==> src/rtl/btn_debounce_pulse_pkg.sv <==
// Shared definitions for the front-panel button front-end: key indices,
// per-key FSM state encoding and default timing constants.
package btn_debounce_pulse_pkg;

    // Bit positions of each physical button inside the btn_* vectors.
    localparam int KEY_BTN0 = 0;
    localparam int KEY_BTN1 = 1;
    localparam int KEY_BTN3 = 2;
    localparam int KEY_BTN4 = 3;
    localparam int KEY_BTN6 = 4;
    localparam int KEY_BTN7 = 5;

    localparam int N_KEYS_DEF          = 6;
    localparam int DEBOUNCE_MS_DEF     = 20;
    localparam int REPEAT_DELAY_MS_DEF = 500;
    localparam int REPEAT_RATE_MS_DEF  = 200;
    localparam int CNT_W_DEF           = 10;

    localparam logic [N_KEYS_DEF-1:0] REPEAT_MASK_DEF =
        (N_KEYS_DEF'(1) << KEY_BTN6) | (N_KEYS_DEF'(1) << KEY_BTN7);

    typedef enum logic [2:0] {
        ST_RELEASED    = 3'd0,
        ST_PRESS_DEB   = 3'd1,
        ST_PRESSED     = 3'd2,
        ST_REPEATING   = 3'd3,
        ST_RELEASE_DEB = 3'd4
    } key_state_e;

endpackage

==> src/rtl/btn_debounce_pulse_deb_key_fsm.sv <==
// One key: 2-FF synchroniser, shared debounce/repeat counter and the
// press/release FSM producing a registered pulse and debounced level.
module deb_key_fsm
    import btn_debounce_pulse_pkg::*;
#(
    parameter int DEBOUNCE_MS     = DEBOUNCE_MS_DEF,
    parameter int REPEAT_DELAY_MS = REPEAT_DELAY_MS_DEF,
    parameter int REPEAT_RATE_MS  = REPEAT_RATE_MS_DEF,
    parameter int CNT_W           = CNT_W_DEF
) (
    input  logic clk_1Khz,
    input  logic rst,
    input  logic repeat_en,
    input  logic btn_raw,
    output logic btn_pulse,
    output logic btn_level
);

    localparam logic [CNT_W-1:0] DEB_LAST   = CNT_W'(DEBOUNCE_MS - 1);
    localparam logic [CNT_W-1:0] DELAY_LAST = CNT_W'(REPEAT_DELAY_MS - 1);
    localparam logic [CNT_W-1:0] RATE_LAST  = CNT_W'(REPEAT_RATE_MS - 1);
    localparam logic [CNT_W-1:0] CNT_MAX    = '1;
    localparam logic [CNT_W-1:0] CNT_ONE    = CNT_W'(1);

    logic             s1_q, s1_d;
    logic             s2_q, s2_d;
    key_state_e       state_q, state_d;
    logic [CNT_W-1:0] cnt_q, cnt_d;
    logic             pulse_q, pulse_d;
    logic             level_q, level_d;

    always_ff @(posedge clk_1Khz or negedge rst) begin
        if (!rst) begin
            s1_q    <= 1'b0;
            s2_q    <= 1'b0;
            state_q <= ST_RELEASED;
            cnt_q   <= '0;
            pulse_q <= 1'b0;
            level_q <= 1'b0;
        end else begin
            s1_q    <= s1_d;
            s2_q    <= s2_d;
            state_q <= state_d;
            cnt_q   <= cnt_d;
            pulse_q <= pulse_d;
            level_q <= level_d;
        end
    end

    always_comb begin
        s1_d    = btn_raw;
        s2_d    = s1_q;
        state_d = state_q;
        cnt_d   = cnt_q;
        pulse_d = 1'b0;
        level_d = level_q;
        case (state_q)
            ST_RELEASED: begin
                if (s2_q) begin
                    state_d = ST_PRESS_DEB;
                    cnt_d   = '0;
                end
            end
            ST_PRESS_DEB: begin
                if (!s2_q) begin
                    state_d = ST_RELEASED;
                    cnt_d   = '0;
                end else if (cnt_q == DEB_LAST) begin
                    state_d = ST_PRESSED;
                    cnt_d   = '0;
                    pulse_d = 1'b1;
                    level_d = 1'b1;
                end else begin
                    cnt_d = cnt_q + CNT_ONE;
                end
            end
            // Non-repeating keys park the counter at its ceiling while held.
            ST_PRESSED: begin
                if (!s2_q) begin
                    state_d = ST_RELEASE_DEB;
                    cnt_d   = '0;
                end else if (repeat_en && (cnt_q == DELAY_LAST)) begin
                    state_d = ST_REPEATING;
                    cnt_d   = '0;
                    pulse_d = 1'b1;
                end else if (cnt_q != CNT_MAX) begin
                    cnt_d = cnt_q + CNT_ONE;
                end
            end
            ST_REPEATING: begin
                if (!s2_q) begin
                    state_d = ST_RELEASE_DEB;
                    cnt_d   = '0;
                end else if (cnt_q == RATE_LAST) begin
                    cnt_d   = '0;
                    pulse_d = 1'b1;
                end else begin
                    cnt_d = cnt_q + CNT_ONE;
                end
            end
            ST_RELEASE_DEB: begin
                if (s2_q) begin
                    state_d = ST_PRESSED;
                    cnt_d   = '0;
                end else if (cnt_q == DEB_LAST) begin
                    state_d = ST_RELEASED;
                    cnt_d   = '0;
                    level_d = 1'b0;
                end else begin
                    cnt_d = cnt_q + CNT_ONE;
                end
            end
            default: begin
                state_d = ST_RELEASED;
                cnt_d   = '0;
                level_d = 1'b0;
            end
        endcase
    end

    assign btn_pulse = pulse_q;
    assign btn_level = level_q;

endmodule

==> src/rtl/btn_debounce_pulse.sv <==
// Front-panel button front-end: one independent debounce/auto-repeat
// channel per key, auto-repeat enabled per key by REPEAT_MASK.
module btn_debounce_pulse
    import btn_debounce_pulse_pkg::*;
#(
    parameter int                N_KEYS          = N_KEYS_DEF,
    parameter int                DEBOUNCE_MS     = DEBOUNCE_MS_DEF,
    parameter int                REPEAT_DELAY_MS = REPEAT_DELAY_MS_DEF,
    parameter int                REPEAT_RATE_MS  = REPEAT_RATE_MS_DEF,
    parameter logic [N_KEYS-1:0] REPEAT_MASK     = N_KEYS'(REPEAT_MASK_DEF),
    parameter int                CNT_W           = CNT_W_DEF
) (
    input  logic              clk_1Khz,
    input  logic              rst,
    input  logic [N_KEYS-1:0] btn_raw,
    output logic [N_KEYS-1:0] btn_pulse,
    output logic [N_KEYS-1:0] btn_level
);

    for (genvar k = 0; k < N_KEYS; k++) begin : g_key
        deb_key_fsm #(
            .DEBOUNCE_MS    (DEBOUNCE_MS),
            .REPEAT_DELAY_MS(REPEAT_DELAY_MS),
            .REPEAT_RATE_MS (REPEAT_RATE_MS),
            .CNT_W          (CNT_W)
        ) u_key (
            .clk_1Khz (clk_1Khz),
            .rst      (rst),
            .repeat_en(REPEAT_MASK[k]),
            .btn_raw  (btn_raw[k]),
            .btn_pulse(btn_pulse[k]),
            .btn_level(btn_level[k])
        );
    end

endmodule

==> config.mk <==
export PLATFORM = ihp-sg13g2
export DESIGN_NAME = btn_debounce_pulse
export DESIGN_NICKNAME = d
export VERILOG_FILES = /design/src/rtl/btn_debounce_pulse_pkg.sv /design/src/rtl/btn_debounce_pulse_deb_key_fsm.sv /design/src/rtl/btn_debounce_pulse.sv
export SDC_FILE = /design/constraint.sdc
export NUM_CORES = 1
export LEC_CHECK = 0
export ABC_AREA = 0
export BUFFER_PORTS_ARGS = -buffer_cell sg13g2_buf_4
export CORE_ASPECT_RATIO = 1.4
export CORE_MARGIN = 20
export CORE_UTILIZATION = 40
export DETAILED_ROUTE_END_ITERATION = 10
export PLACE_DENSITY = 0.56
export SYNTH_ARGS = -nofsm -noshare
export SYNTH_HDL_FRONTEND = slang
export SYNTH_SLANG_ARGS = --single-unit
==> constraint.sdc <==
create_clock -name clk_1Khz -period 1.6 [get_ports clk_1Khz]
set_input_delay 0.08 -clock clk_1Khz [delete_from_list [all_inputs] [get_ports clk_1Khz]]
set_output_delay 0.08 -clock clk_1Khz [all_outputs]
set_load 0.05 [all_outputs]
[Word level (Yosys, flattened, before mapping)]
Index checks and enable logic that the tools add are counted.
Operators by class
  add/subtract/negate cells: 6
  equal/unequal tests: 100
  multiplexer cells: 166
  bitwise logic cells: 6
  reduce and logical (&&, ||, !) cells: 34
Operators by type and width (count)
  $mux 10: 50
  $pmux 10 s5: 6
  $mux 3: 40
  $add 10x1->10 const B: 6
  $eq 10x5->1 const B: 6
  $eq 10x8->1 const B: 6
  $ne 10x10->1 const B: 6
  $mux 1: 52
  $ne 2x1->1 const B: 24
  $pmux 3 s4: 4
  $reduce_and 5->1: 8
  $eq 3x2->1 const B: 12
  $ne 3x3->1 const B: 12
  $pmux 3 s5: 2
  $ne 2x2->1 const B: 12
  $pmux 1 s3: 8
  $eq 10x9->1 const B: 2
  $eq 3x1->1 const B: 6
  $eq 3x3->1 const B: 6
  $logic_not 3->1: 6
  $ne 3x1->1 const B: 6
  $reduce_or 3->1: 6
  $reduce_and 4->1: 4
  $reduce_and 2->1: 6
  4 further kinds: 16
Word-level totals
  register bits after elaboration: 102
  input bits: 8
  word-level logic and storage cells: 348

[Logic depth before layout (Yosys ltp)]
Gate-level depths: netlist of run 1.
  depth in word-level cells: 5
  depth in mapped cells: 8

[Modules after synthesis]
A second synthesis of run 1 with hierarchy kept.
Unflattened totals
  cell total of the unflattened synthesis: 791
  area total of the unflattened synthesis: 11591.2 sq um
Modules (own cells, without submodules)
  deb_key_fsm (g_key[0].u_key ...): times used 5, cells each 132, area an instance 1930.3 sq um, seq. area each 832.8 sq um
  deb_key_fsm (g_key[4].u_key): times used 1, cells each 129, area an instance 1925.0 sq um, seq. area each 832.8 sq um
  btn_debounce_pulse: times used 1, cells each 2, area an instance 14.5 sq um, seq. area each 0.0 sq um

[Worst setup path before layout of run 1]
Ideal clock, no wire load.
  path kind: reg2reg
  start: register g_key[4].u_key.cnt_q[3]
  end: register g_key[4].u_key.cnt_q[9]
  setup time: 0.126 ns
  data arrival time: 1.047 ns
  slack: 0.428 ns
  cell stages (with the launch flop): 8
  buffers on the path: 2
  clock period less this slack: 1.172 ns
  cells stage by stage: dfrbpq_1 buf_2 nand4_1 buf_1 nor3_1 mux2_1 a221oi_1 o21ai_1
Between the ends
  word-level cells in the longest chain between the ends: 5
  elaborated cells between the ends (all ways): 16
  classes of those cells: 1 x add/sub; 5 x eq/ne; 9 x mux; 1 x reduce/logical
Ends and longest elaborated chain
  start, declared: RTL line btn_debounce_pulse_deb_key_fsm.sv:28  | logic [CNT_W-1:0] cnt_q, cnt_d;
  start signal, assigned: RTL line btn_debounce_pulse_deb_key_fsm.sv:44  | cnt_q <= cnt_d;
  $add 10x1->10
  $mux 10: RTL line btn_debounce_pulse_deb_key_fsm.sv:86  | end else if (cnt_q != CNT_MAX) begin
  $mux 10: RTL line btn_debounce_pulse_deb_key_fsm.sv:82  | end else if (repeat_en && (cnt_q == DELAY_LAST)) begin
  $mux 10: RTL line btn_debounce_pulse_deb_key_fsm.sv:79  | if (!s2_q) begin
  $pmux 10 s5: RTL line btn_debounce_pulse_deb_key_fsm.sv:57  | case (state_q)
Several ways; a longest one is shown, not always the timed one. The select of a mux whose other input is x is not followed.
A chain may end at the register's enable or synchronous reset.

[Final worst setup path of run 1]
  start: register g_key[1].u_key.cnt_q[3]
  end: register g_key[1].u_key.cnt_q[6]
Between the ends
  word-level cells in the longest chain between the ends: 4
  elaborated cells between the ends (all ways): 14
  classes of those cells: 1 x add/sub; 4 x eq/ne; 8 x mux; 1 x reduce/logical
Ends and longest elaborated chain (RTL line)
  start, declared: btn_debounce_pulse_deb_key_fsm.sv:28
  start signal, assigned: btn_debounce_pulse_deb_key_fsm.sv:44
  $add 10x1->10 (tied with other cells)
  $mux 10, on equally long branches (2 in series)
  $pmux 10 s5: btn_debounce_pulse_deb_key_fsm.sv:57
Several ways; a longest one is shown, not always the timed one. The select of a mux whose other input is x is not followed.

==> out/qor.csv, run 1 <==
metric,value,unit
Reg2Reg Depth,6,
clock-pin slew on the worst setup and hold paths,0.03,ns
Die Wd,183,um
final setup violating endpoints,0,
Initial Util,40.9,%
Metal2 Track Usage GR,15.3,%
clk buf depth,2,
1st-iter DRT viols,267,
largest net degree at the start of global routing,17,
H-tree depth reported by CTS,4,
global-route wire length before repair,30700,um
RR Startpoint,g_key[1].u_key.cnt_q[3],
P&R area growth vs syn,6.06,%
CORE AREA,0.0281,mm^2
Synth Instances,761,
worst hold slack,0.190,ns
"Req. time, crit path",1.78,ns
Setup crit start kind,flop,
Setup CP Type,flop to flop,
CTS tree,done,
"most common cell after layout, fill and taps aside",dfrbpq_1,
VDD IR-drop max,27100,uV
slew at the pin closest to its max-slew limit,0.409,ns
CTS Buf Count,17,
Pre-Repair DR Iteration Count,4,
max-fanout violation count,1,
Final min period,1.34,ns
Yosys reg bits,102,
cts repair resizes,0,
startpoint of the worst hold path,g_key[3].u_key.s1_q,
routed length per instance,23.1,um
drt drc,0,
GRT Overall Usage,5.70,%
"Avg Cell Area, Syn",15.1,um^2
failing checks,fanout limit,
final-report max-slew violation count,0,
worst path arrival time,1.51,ns
Placer Congestion,0.473,
Syn Nets,769,
Finished Cell Area,0.0122,mm^2
row cnt,52,
number of max-cap violations,0,
Synth Flop Type,dfrbpq_1,
setup_tns,0,ns
status,finished with violations,
Final period util,83.6,%
ANT cells,0,
GR Layer Usage Metal3,8.24,%
port bufs,19,
top-level I/O count,20,
Via Count,5213,
part of the Yosys area used for sequential elements,43.5,%
setup ws final,0.262,ns
dominant cell type by area after synthesis,dfrbpq_1,
vias in the first global route,5256,
full die area,0.0441,mm^2
Root Buffer,buf_8,
Skew-Pair Late Insertion Delay,0.30,ns
final WL,18000,um
fmax,747,MHz
DP Worst Slack,0.266,ns
Via density,6.70,
Setup Skew,0.00303,ns
dpl cell area,0.0113,mm^2
Area contributors post-synth,"dfrbpq_1 43%, o21ai_1 6.4%, nand2_1 3.3%",
critical path peak fanout,7,
RSZ-0062 raised after global routing,no,
Die Height,241,um
most frequent cells in the layout,"102 x dfrbpq_1, 81 x o21ai_1, 53 x nand2_1, 47 x inv_1, 41 x buf_1",
slew margin rel.,83.7,%
nets,778,
nature of the critical path endpoint,flop,
crit path launch,g_key[1].u_key.cnt_q[3],
area fraction of the dominant cell type after synthesis,43.5,%
GRT Max-Usage Layer,Metal2,
Util after Layout,43.4,%
Hold Fails Final Rpt,0,
PwrDens,507,mW/mm^2
Synth cell types,37,
# hold bufs at CTS,7,
synthesis warning total,1,
post-detailed-route count of antenna-violating nets,0,
clk sink count,102,
Tapcells,0,
Hold Crit Class,flop to flop,
Leak,1060,nW
Metal4 Usage GRT,0.0508,%
initial antenna violation count,0,
Post-CTS Setup Bufs,0,
hold depth,0,
Final HPWL DP,13500,um
cell area after synthesis,0.0115,mm^2
grt ovf,0,
layout cell share with drive strength beyond 1,7.20,%
cells in the mapped netlist, types with 20 or more instances:
cell      instances
nand2_1          53
nor2b_1          28
nor3_1           22
nand3_1          29
a22oi_1          27
nor2_1           39
and2_1           20
a21oi_1          40
nand4_1          26
o21ai_1          81
buf_1            28
inv_1            37
nand2b_1         40
dfrbpq_1        102
a21o_1           24
buf_2            35
critical path: stages, from the launching register on:
cell and delay, ns:
dfrbpq_1 0.23, and4_1 0.26, and4_1 0.22, a21o_1 0.21, buf_1 0.14, or4_1 0.10
nand3_1 0.07
final timing paths:
| kind | slack, ns | endpoint |
|---|---|---|
| worst min register to register | 0.19 | g_key[3].u_key.s2_q |
| min in group asynchronous | 0.36 | g_key[1].u_key.state_q[1] |
| max in group asynchronous | 0.69 | g_key[0].u_key.state_q[0] |
| worst max-delay path | 0.26 | g_key[1].u_key.cnt_q[6] |
| worst min-delay path | 0.19 | g_key[3].u_key.s2_q |
| worst max register to register | 0.26 | g_key[1].u_key.cnt_q[6] |
cells by family (layout without fill, tap and decap cells):
family,Yosys count,count (layout),synth area share (%)
buffers and inverters,118,135,9.11
multiplexers,10,10,1.58
AO/OA/AOI/OAI,177,177,15.4
AND/OR/NAND/NOR,342,342,28.9
flip-flops,102,102,43.5
XOR/XNOR,12,12,1.52
layout make-up:
class / instances / area [um^2]
clock buffer: 17 / 749
fill: 1706 / 15900
timing repair buffer: 71 / 738
clock inverter: 10 / 54.4
multi-input combinational: 541 / 5450
inverter: 37 / 201
sequential: 102 / 5000
through the flow:
step | std cells | power, W
CTS | 778 | 0.00625
global placement | 744 | 0.00393
floorplan | 761 | 0.00388
global route | 778 | 0.00639
finish | 778 | 0.00618
detailed placement | 744 | 0.00393
state kept, by name, indices dropped and copies added, names as in the netlist:
register               count
g_key.u_key.cnt_q         60
g_key.u_key.state_q       18
g_key.u_key.btn_level      6
g_key.u_key.btn_pulse      6
g_key.u_key.s1_q           6
g_key.u_key.s2_q           6
power breakdown:
group	total, W	internal [W]	switching (W)
clock	0.00227	0.00151	0.000758
sequential	0.00362	0.00355	0.0000719
combinational	0.000294	0.000119	0.000175
total	0.00618	0.00518	0.00100
per-layer routing:
layer / wire length (um) / vias up / part of all wire [%]
Metal1: - / 2744 / -
Metal2: 10100 / 2372 / 56
Metal3: 7350 / 97 / 41
Metal4: 527 / 0 / 2.9
Metal5: 0 / - / 0
Note: power is estimated with default switching activity, not from simulation.
==> run 2: changes to the inputs <==
--- a/config.mk
+++ b/config.mk
@@ -11,7 +11,7 @@
 export CORE_MARGIN = 20
 export CORE_UTILIZATION = 40
 export DETAILED_ROUTE_END_ITERATION = 10
-export PLACE_DENSITY = 0.56
+export PLACE_DENSITY = 0.59
 export SYNTH_ARGS = -nofsm -noshare
 export SYNTH_HDL_FRONTEND = slang
 export SYNTH_SLANG_ARGS = --single-unit
==> constraint.sdc (replaced) <==
create_clock -name clk_1Khz -period 1.1 [get_ports clk_1Khz]
set_input_delay 0.055 -clock clk_1Khz [delete_from_list [all_inputs] [get_ports clk_1Khz]]
set_output_delay 0.055 -clock clk_1Khz [all_outputs]
set_load 0.05 [all_outputs]
==> run 2 against run 1 <==
The flow finishes with violations (fanout limit, setup timing). Clock power is 51% higher. Critical path type unchanged. Largest cell class unchanged. Largest power group unchanged. Count of clock-buffer cells in the layout is 5 higher. Maximum frequency is 8.1% higher.
==> out/qor.csv, run 2 (synthesis results as in run 1) <==
metric,value,unit
status,finished with violations,
failing checks,"fanout limit, setup timing",
Final HPWL DP,15200,um
biggest regs,"g_key.u_key.cnt_q x60, g_key.u_key.state_q x18",
PwrDens,651,mW/mm^2
Via Count,6061,
area of the multi-input gates,0.00576,mm^2
Final min period,1.24,ns
max-fanout violation count,1,
drt drc,0,
Placer Congestion,0.477,
placed insts,879,
row cnt,52,
Setup crit start kind,flop,
Routed Metal2 length,12000,um
dpl cell area,0.0123,mm^2
setup_tns,-0.233,ns
crit path cell chain,"buf_1, buf_1, buf_1, buf_1, buf_1, buf_1, buf_1, buf_1, buf_1, buf_1, buf_1, a22oi_1, inv_1",
critical path endpoint,g_key[1].u_key.cnt_q[2],
FF-to-FF End,g_key[1].u_key.cnt_q[2],
CTS tree,done,
number of max-cap violations,0,
clk buf depth,2,
Final Power,0.00926,W
clock-pin slew on the worst setup and hold paths,0.03,ns
GRT Overall Usage,6.24,%
Root Buffer,buf_8,
setup ws final,-0.137,ns
Crit path top cell by count,buf_1,
post-detailed-route count of antenna-violating nets,0,
VDD IR-drop max,16400,uV
nature of the critical path endpoint,flop,
Die Height,241,um
top-level I/O count,20,
FILL cells,1611,
Non-Filler Instances,973,
"Req. time, crit path",1.28,ns
worst path arrival time,1.42,ns
CORE AREA,0.0281,mm^2
Pre-Repair DR Iteration Count,4,
"most common cell after layout, fill and taps aside",buf_1,
Hold Crit Class,flop to flop,
Metal3 WL,8000,um
nets,968,
Die Wd,183,um
crit path launch,g_key[1].u_key.cnt_q[2],
Setup Skew,0.00497,ns
Final period util,112,%
Via density,6.23,
H-tree depth reported by CTS,4,
largest net degree at the start of global routing,17,
Largest Register,g_key.u_key.cnt_q,
slew at the pin closest to its max-slew limit,0.236,ns
DR WL Metal4,1020,um
register area,0.00508,mm^2
Hold Fails Final Rpt,0,
slew margin rel.,90.6,%
reg2reg setup slack,-0.14,ns
Setup CP Type,flop to flop,
vias in the first global route,5606,
most frequent cells in the layout,"188 x buf_1, 81 x o21ai_1, 58 x dfrbpq_1, 50 x nand2_1, 47 x inv_1",
Finished Cell Area,0.0142,mm^2
critical path peak fanout,5,
ANT cells,0,
RSZ-0062 raised after global routing,yes,
RR Startpoint,g_key[1].u_key.cnt_q[2],
initial antenna violation count,0,
Skew-Pair Late Insertion Delay,0.30,ns
slowest CP cell,dfrbpq_2,
1st-iter DRT viols,378,
fmax,808,MHz
Reg2Reg Depth,13,
Crit path largest cell delay,0.20,ns
number of flip-flops in the largest register,60,
final setup violating endpoints,9,
final WL,21000,um
routed length per instance,21.6,um
grt ovf,0,
Initial Util,40.9,%
full die area,0.0441,mm^2
clk sink count,102,
Tapcells,0,
final-report max-slew violation count,0,
layout cell share with drive strength beyond 1,20.8,%
CTS Buf Count,17,
P&R area growth vs syn,23.7,%
Leak,955,nW
port bufs,19,
global-route wire length before repair,33400,um
run 2: changes by cell type in the layout (fill, tap and decap cells not counted), moves of 9 or more:
cell / delta
nor3_1: -10
nor4_1: -11
a21oi_1: -9
buf_1: +147
nor3_2: +10
a21oi_2: +9
buf_2: +37
dfrbpq_2: +44
dfrbpq_1: -44
nor4_2: +11
run 2: what timing repair did:
item / 4_1_cts / 5_1_grt
pin swaps: 16 / 87
hold buffers: 7 / 0
endpoints found under the hold margin: 9 / 0
endpoints found under the setup margin: 44 / 80
setup buffers: 11 / 45
resized for setup: 13 / 108
run 2: where the power goes:
part,switching (W),internal [W]
Sequential,0.0000768,0.00518
Combinational,0.000325,0.000259
Clock,0.00116,0.00226
Total,0.00156,0.00770
run 2: worst min-delay path by stage:
stage | startpoint | end | slack (ns) | depth (start not counted)
4_1_cts | g_key[3].u_key.s1_q | g_key[3].u_key.s2_q | 0.19 | 0
3_5_place_dp | btn_raw[5] | g_key[5].u_key.s1_q | 0.15 | 1
5_1_grt | g_key[3].u_key.s1_q | g_key[3].u_key.s2_q | 0.19 | 0
3_3_place_gp | btn_raw[1] | g_key[1].u_key.s1_q | 0.15 | 1
2_1_floorplan | btn_raw[0] | g_key[0].u_key.s1_q | 0.09 | 0
6_report | g_key[3].u_key.s1_q | g_key[3].u_key.s2_q | 0.19 | 0
run 2: routing by layer:
layer   track usage (%)  up-vias  part of all wire, %
Metal5                0        -                    0
Metal4                0        0                  4.8
Metal3             8.54      198                   38
Metal2             17.5     2731                   57
Metal1                -     3132                    -
run 2: cell type report:
cell class | instances | area share (%)
multi-input cells | 541 | 40.5
repair buffers | 261 | 16.4
inverters | 37 | 1.42
flip-flops and latches | 102 | 35.7
clock inverters | 10 | 0.383
clock buffers | 22 | 5.53
run 2: metrics by stage:
stage	setup slack [ns]	hold WS [ns]	utilization (%)
CTS	-0.0171	0.193	47.7
floorplan	-0.0163	0.0872	-
finish	-0.137	0.192	50.6
global placement	-0.0418	0.147	43.9
detailed placement	-0.0765	0.147	43.9
global route	-0.244	0.195	50.6
run 2: worst max-delay path: cells and delay by family (launching register included):
family / cells / cell delay (ns)
buffers and inverters: 12 / 0.83
flip-flops: 1 / 0.20
AO/OA/AOI/OAI: 1 / 0.07
==> run 3: changes to the inputs <==
--- a/config.mk
+++ b/config.mk
@@ -7,11 +7,12 @@
 export LEC_CHECK = 0
 export ABC_AREA = 0
 export BUFFER_PORTS_ARGS = -buffer_cell sg13g2_buf_4
-export CORE_ASPECT_RATIO = 1.4
+export CORE_ASPECT_RATIO = 0.5
 export CORE_MARGIN = 20
 export CORE_UTILIZATION = 40
 export DETAILED_ROUTE_END_ITERATION = 10
 export PLACE_DENSITY = 0.59
+export RECOVER_POWER = 50
 export SYNTH_ARGS = -nofsm -noshare
 export SYNTH_HDL_FRONTEND = slang
 export SYNTH_SLANG_ARGS = --single-unit
==> run 3 against run 2 <==
The flow still finishes with violations (fanout limit, setup timing). Clock skew up 0.0025 ns. First-iteration DRC count grew 0.79%. Count of clock-buffer cells in the layout decreased by 5. Global-route usage shrank 0.097 points. Wire length is essentially flat. Critical endpoint is now g_key[3].u_key.cnt_q[6]. Largest cell class unchanged. Largest power group unchanged. Highest routed layer is now Metal5.
==> out/qor.csv, run 3 (synthesis results as in run 1) <==
metric,value,unit
Non-Filler Instances,973,
Via density,6.13,
Initial Util,41.0,%
final WL,21000,um
Tapcells,0,
layout cell share with drive strength beyond 1,19.4,%
RR Startpoint,g_key[3].u_key.cnt_q[5],
Crit path top cell by count,buf_1,
clock-pin slew on the worst setup and hold paths,0.03,ns
failing checks,"fanout limit, setup timing",
full die area,0.0447,mm^2
top-level I/O count,20,
Leak,945,nW
Hold Crit Class,flop to flop,
row cnt,31,
Final period util,101,%
clk sink count,102,
crit path cell chain,"buf_1, nand3_1, buf_1, buf_1, nor2_1, inv_1, nor4_2, a21o_1",
Final HPWL DP,14900,um
post-detailed-route count of antenna-violating nets,0,
status,finished with violations,
GRT Overall Usage,6.15,%
VDD IR-drop max,13100,uV
slowest CP cell,dfrbpq_1,
slew margin rel.,90.3,%
Reg2Reg Depth,8,
P&R area growth vs syn,23.2,%
Hold Fails Final Rpt,0,
nature of the critical path endpoint,flop,
global-route wire length before repair,34100,um
Via Count,5963,
crit path launch,g_key[3].u_key.cnt_q[5],
initial antenna violation count,0,
Placer Congestion,0.463,
Final min period,1.11,ns
Die Height,160,um
"Req. time, crit path",1.28,ns
1st-iter DRT viols,381,
ANT cells,0,
Root Buffer,buf_8,
Setup crit start kind,flop,
final-report max-slew violation count,0,
H-tree depth reported by CTS,4,
hold depth,0,
setup ws final,-0.0150,ns
final setup violating endpoints,4,
Util after Layout,50.5,%
Die Wd,280,um
"most common cell after layout, fill and taps aside",buf_1,
worst path arrival time,1.30,ns
port bufs,19,
Crit path largest cell delay,0.19,ns
biggest regs,"g_key.u_key.cnt_q x60, g_key.u_key.state_q x18",
nets,973,
number of flip-flops in the largest register,60,
critical path peak fanout,3,
startpoint of the worst hold path,g_key[4].u_key.s1_q,
drt drc,0,
RSZ-0062 raised after global routing,yes,
CTS Buf Count,17,
routed length per instance,21.6,um
most frequent cells in the layout,"195 x buf_1, 81 x o21ai_1, 56 x dfrbpq_1, 51 x nand2_1, 47 x inv_1",
PwrDens,649,mW/mm^2
CORE AREA,0.0281,mm^2
clk buf depth,2,
Skew-Pair Late Insertion Delay,0.30,ns
Setup Skew,0.00744,ns
placed insts,889,
Largest Register,g_key.u_key.cnt_q,
max-fanout violation count,1,
slew at the pin closest to its max-slew limit,0.244,ns
CTS tree,done,
largest net degree at the start of global routing,17,
Pre-Repair DR Iteration Count,5,
grt ovf,0,
fmax,897,MHz
Setup CP Type,flop to flop,
setup_tns,-0.0295,ns
number of max-cap violations,0,
vias in the first global route,5842,
-- run 3: through the flow --
step / hold slack, ns / power, W / setup slack [ns] / instance area (um^2)
after detailed placement: 0.147 / 0.00581 / -0.0624 / 12500
final: 0.193 / 0.00920 / -0.0150 / 14200
after global routing: 0.195 / 0.00948 / -0.0933 / 14200
after floorplan: 0.0872 / 0.00564 / -0.0163 / 11500
after global placement: 0.147 / 0.00579 / -0.0638 / 12500
after CTS: 0.193 / 0.00921 / -0.0404 / 13600
-- run 3: worst paths after layout --
check / endpoint / slack (ns)
worst max-delay path: g_key[3].u_key.cnt_q[6] / -0.01
worst min-delay path: g_key[4].u_key.s2_q / 0.19
worst max register to register: g_key[3].u_key.cnt_q[6] / -0.01
worst min register to register: g_key[4].u_key.s2_q / 0.19
max in group asynchronous: g_key[3].u_key.cnt_q[4] / 0.11
min in group asynchronous: g_key[5].u_key.state_q[0] / 0.47
-- run 3: critical path, delay by kind of cell, from the launching register on --
| family | cells | cell delay [ns] |
|---|---|---|
| AO/OA/AOI/OAI | 1 | 0.09 |
| buffers and inverters | 4 | 0.37 |
| flip-flops | 1 | 0.19 |
| AND/OR/NAND/NOR | 3 | 0.34 |
-- run 3: what timing repair did --
item                                    in CTS  in global routing
hold endpoints to repair                    10                  0
pin swaps                                   13                 70
endpoints found under the setup margin      40                 73
resized for setup                           22                101
setup buffers                               13                 38
hold buffers                                 7                  0
-- run 3: cell type report --
| class | instances | area, um^2 |
|---|---|---|
| sequential | 102 | 5080 |
| clock inverter | 10 | 54.4 |
| fill | 1640 | 13900 |
| multi-input combinational | 541 | 5740 |
| clock buffer | 17 | 749 |
| timing repair buffer | 266 | 2340 |
| inverter | 37 | 201 |
-- run 3: where the power goes --
| group | switching (W) | internal, W |
|---|---|---|
| Combinational | 0.000325 | 0.000256 |
| Sequential | 0.0000806 | 0.00519 |
| Clock | 0.00115 | 0.00220 |
| Total | 0.00155 | 0.00765 |
-- run 3: layer usage --
layer / up-vias / track usage [%] / routed length [um]
Metal1: 3147 / - / -
Metal2: 2713 / 15.8 / 11900
Metal3: 101 / 9.41 / 8680
Metal4: 2 / 0.0384 / 433
Metal5: - / 0 / 5
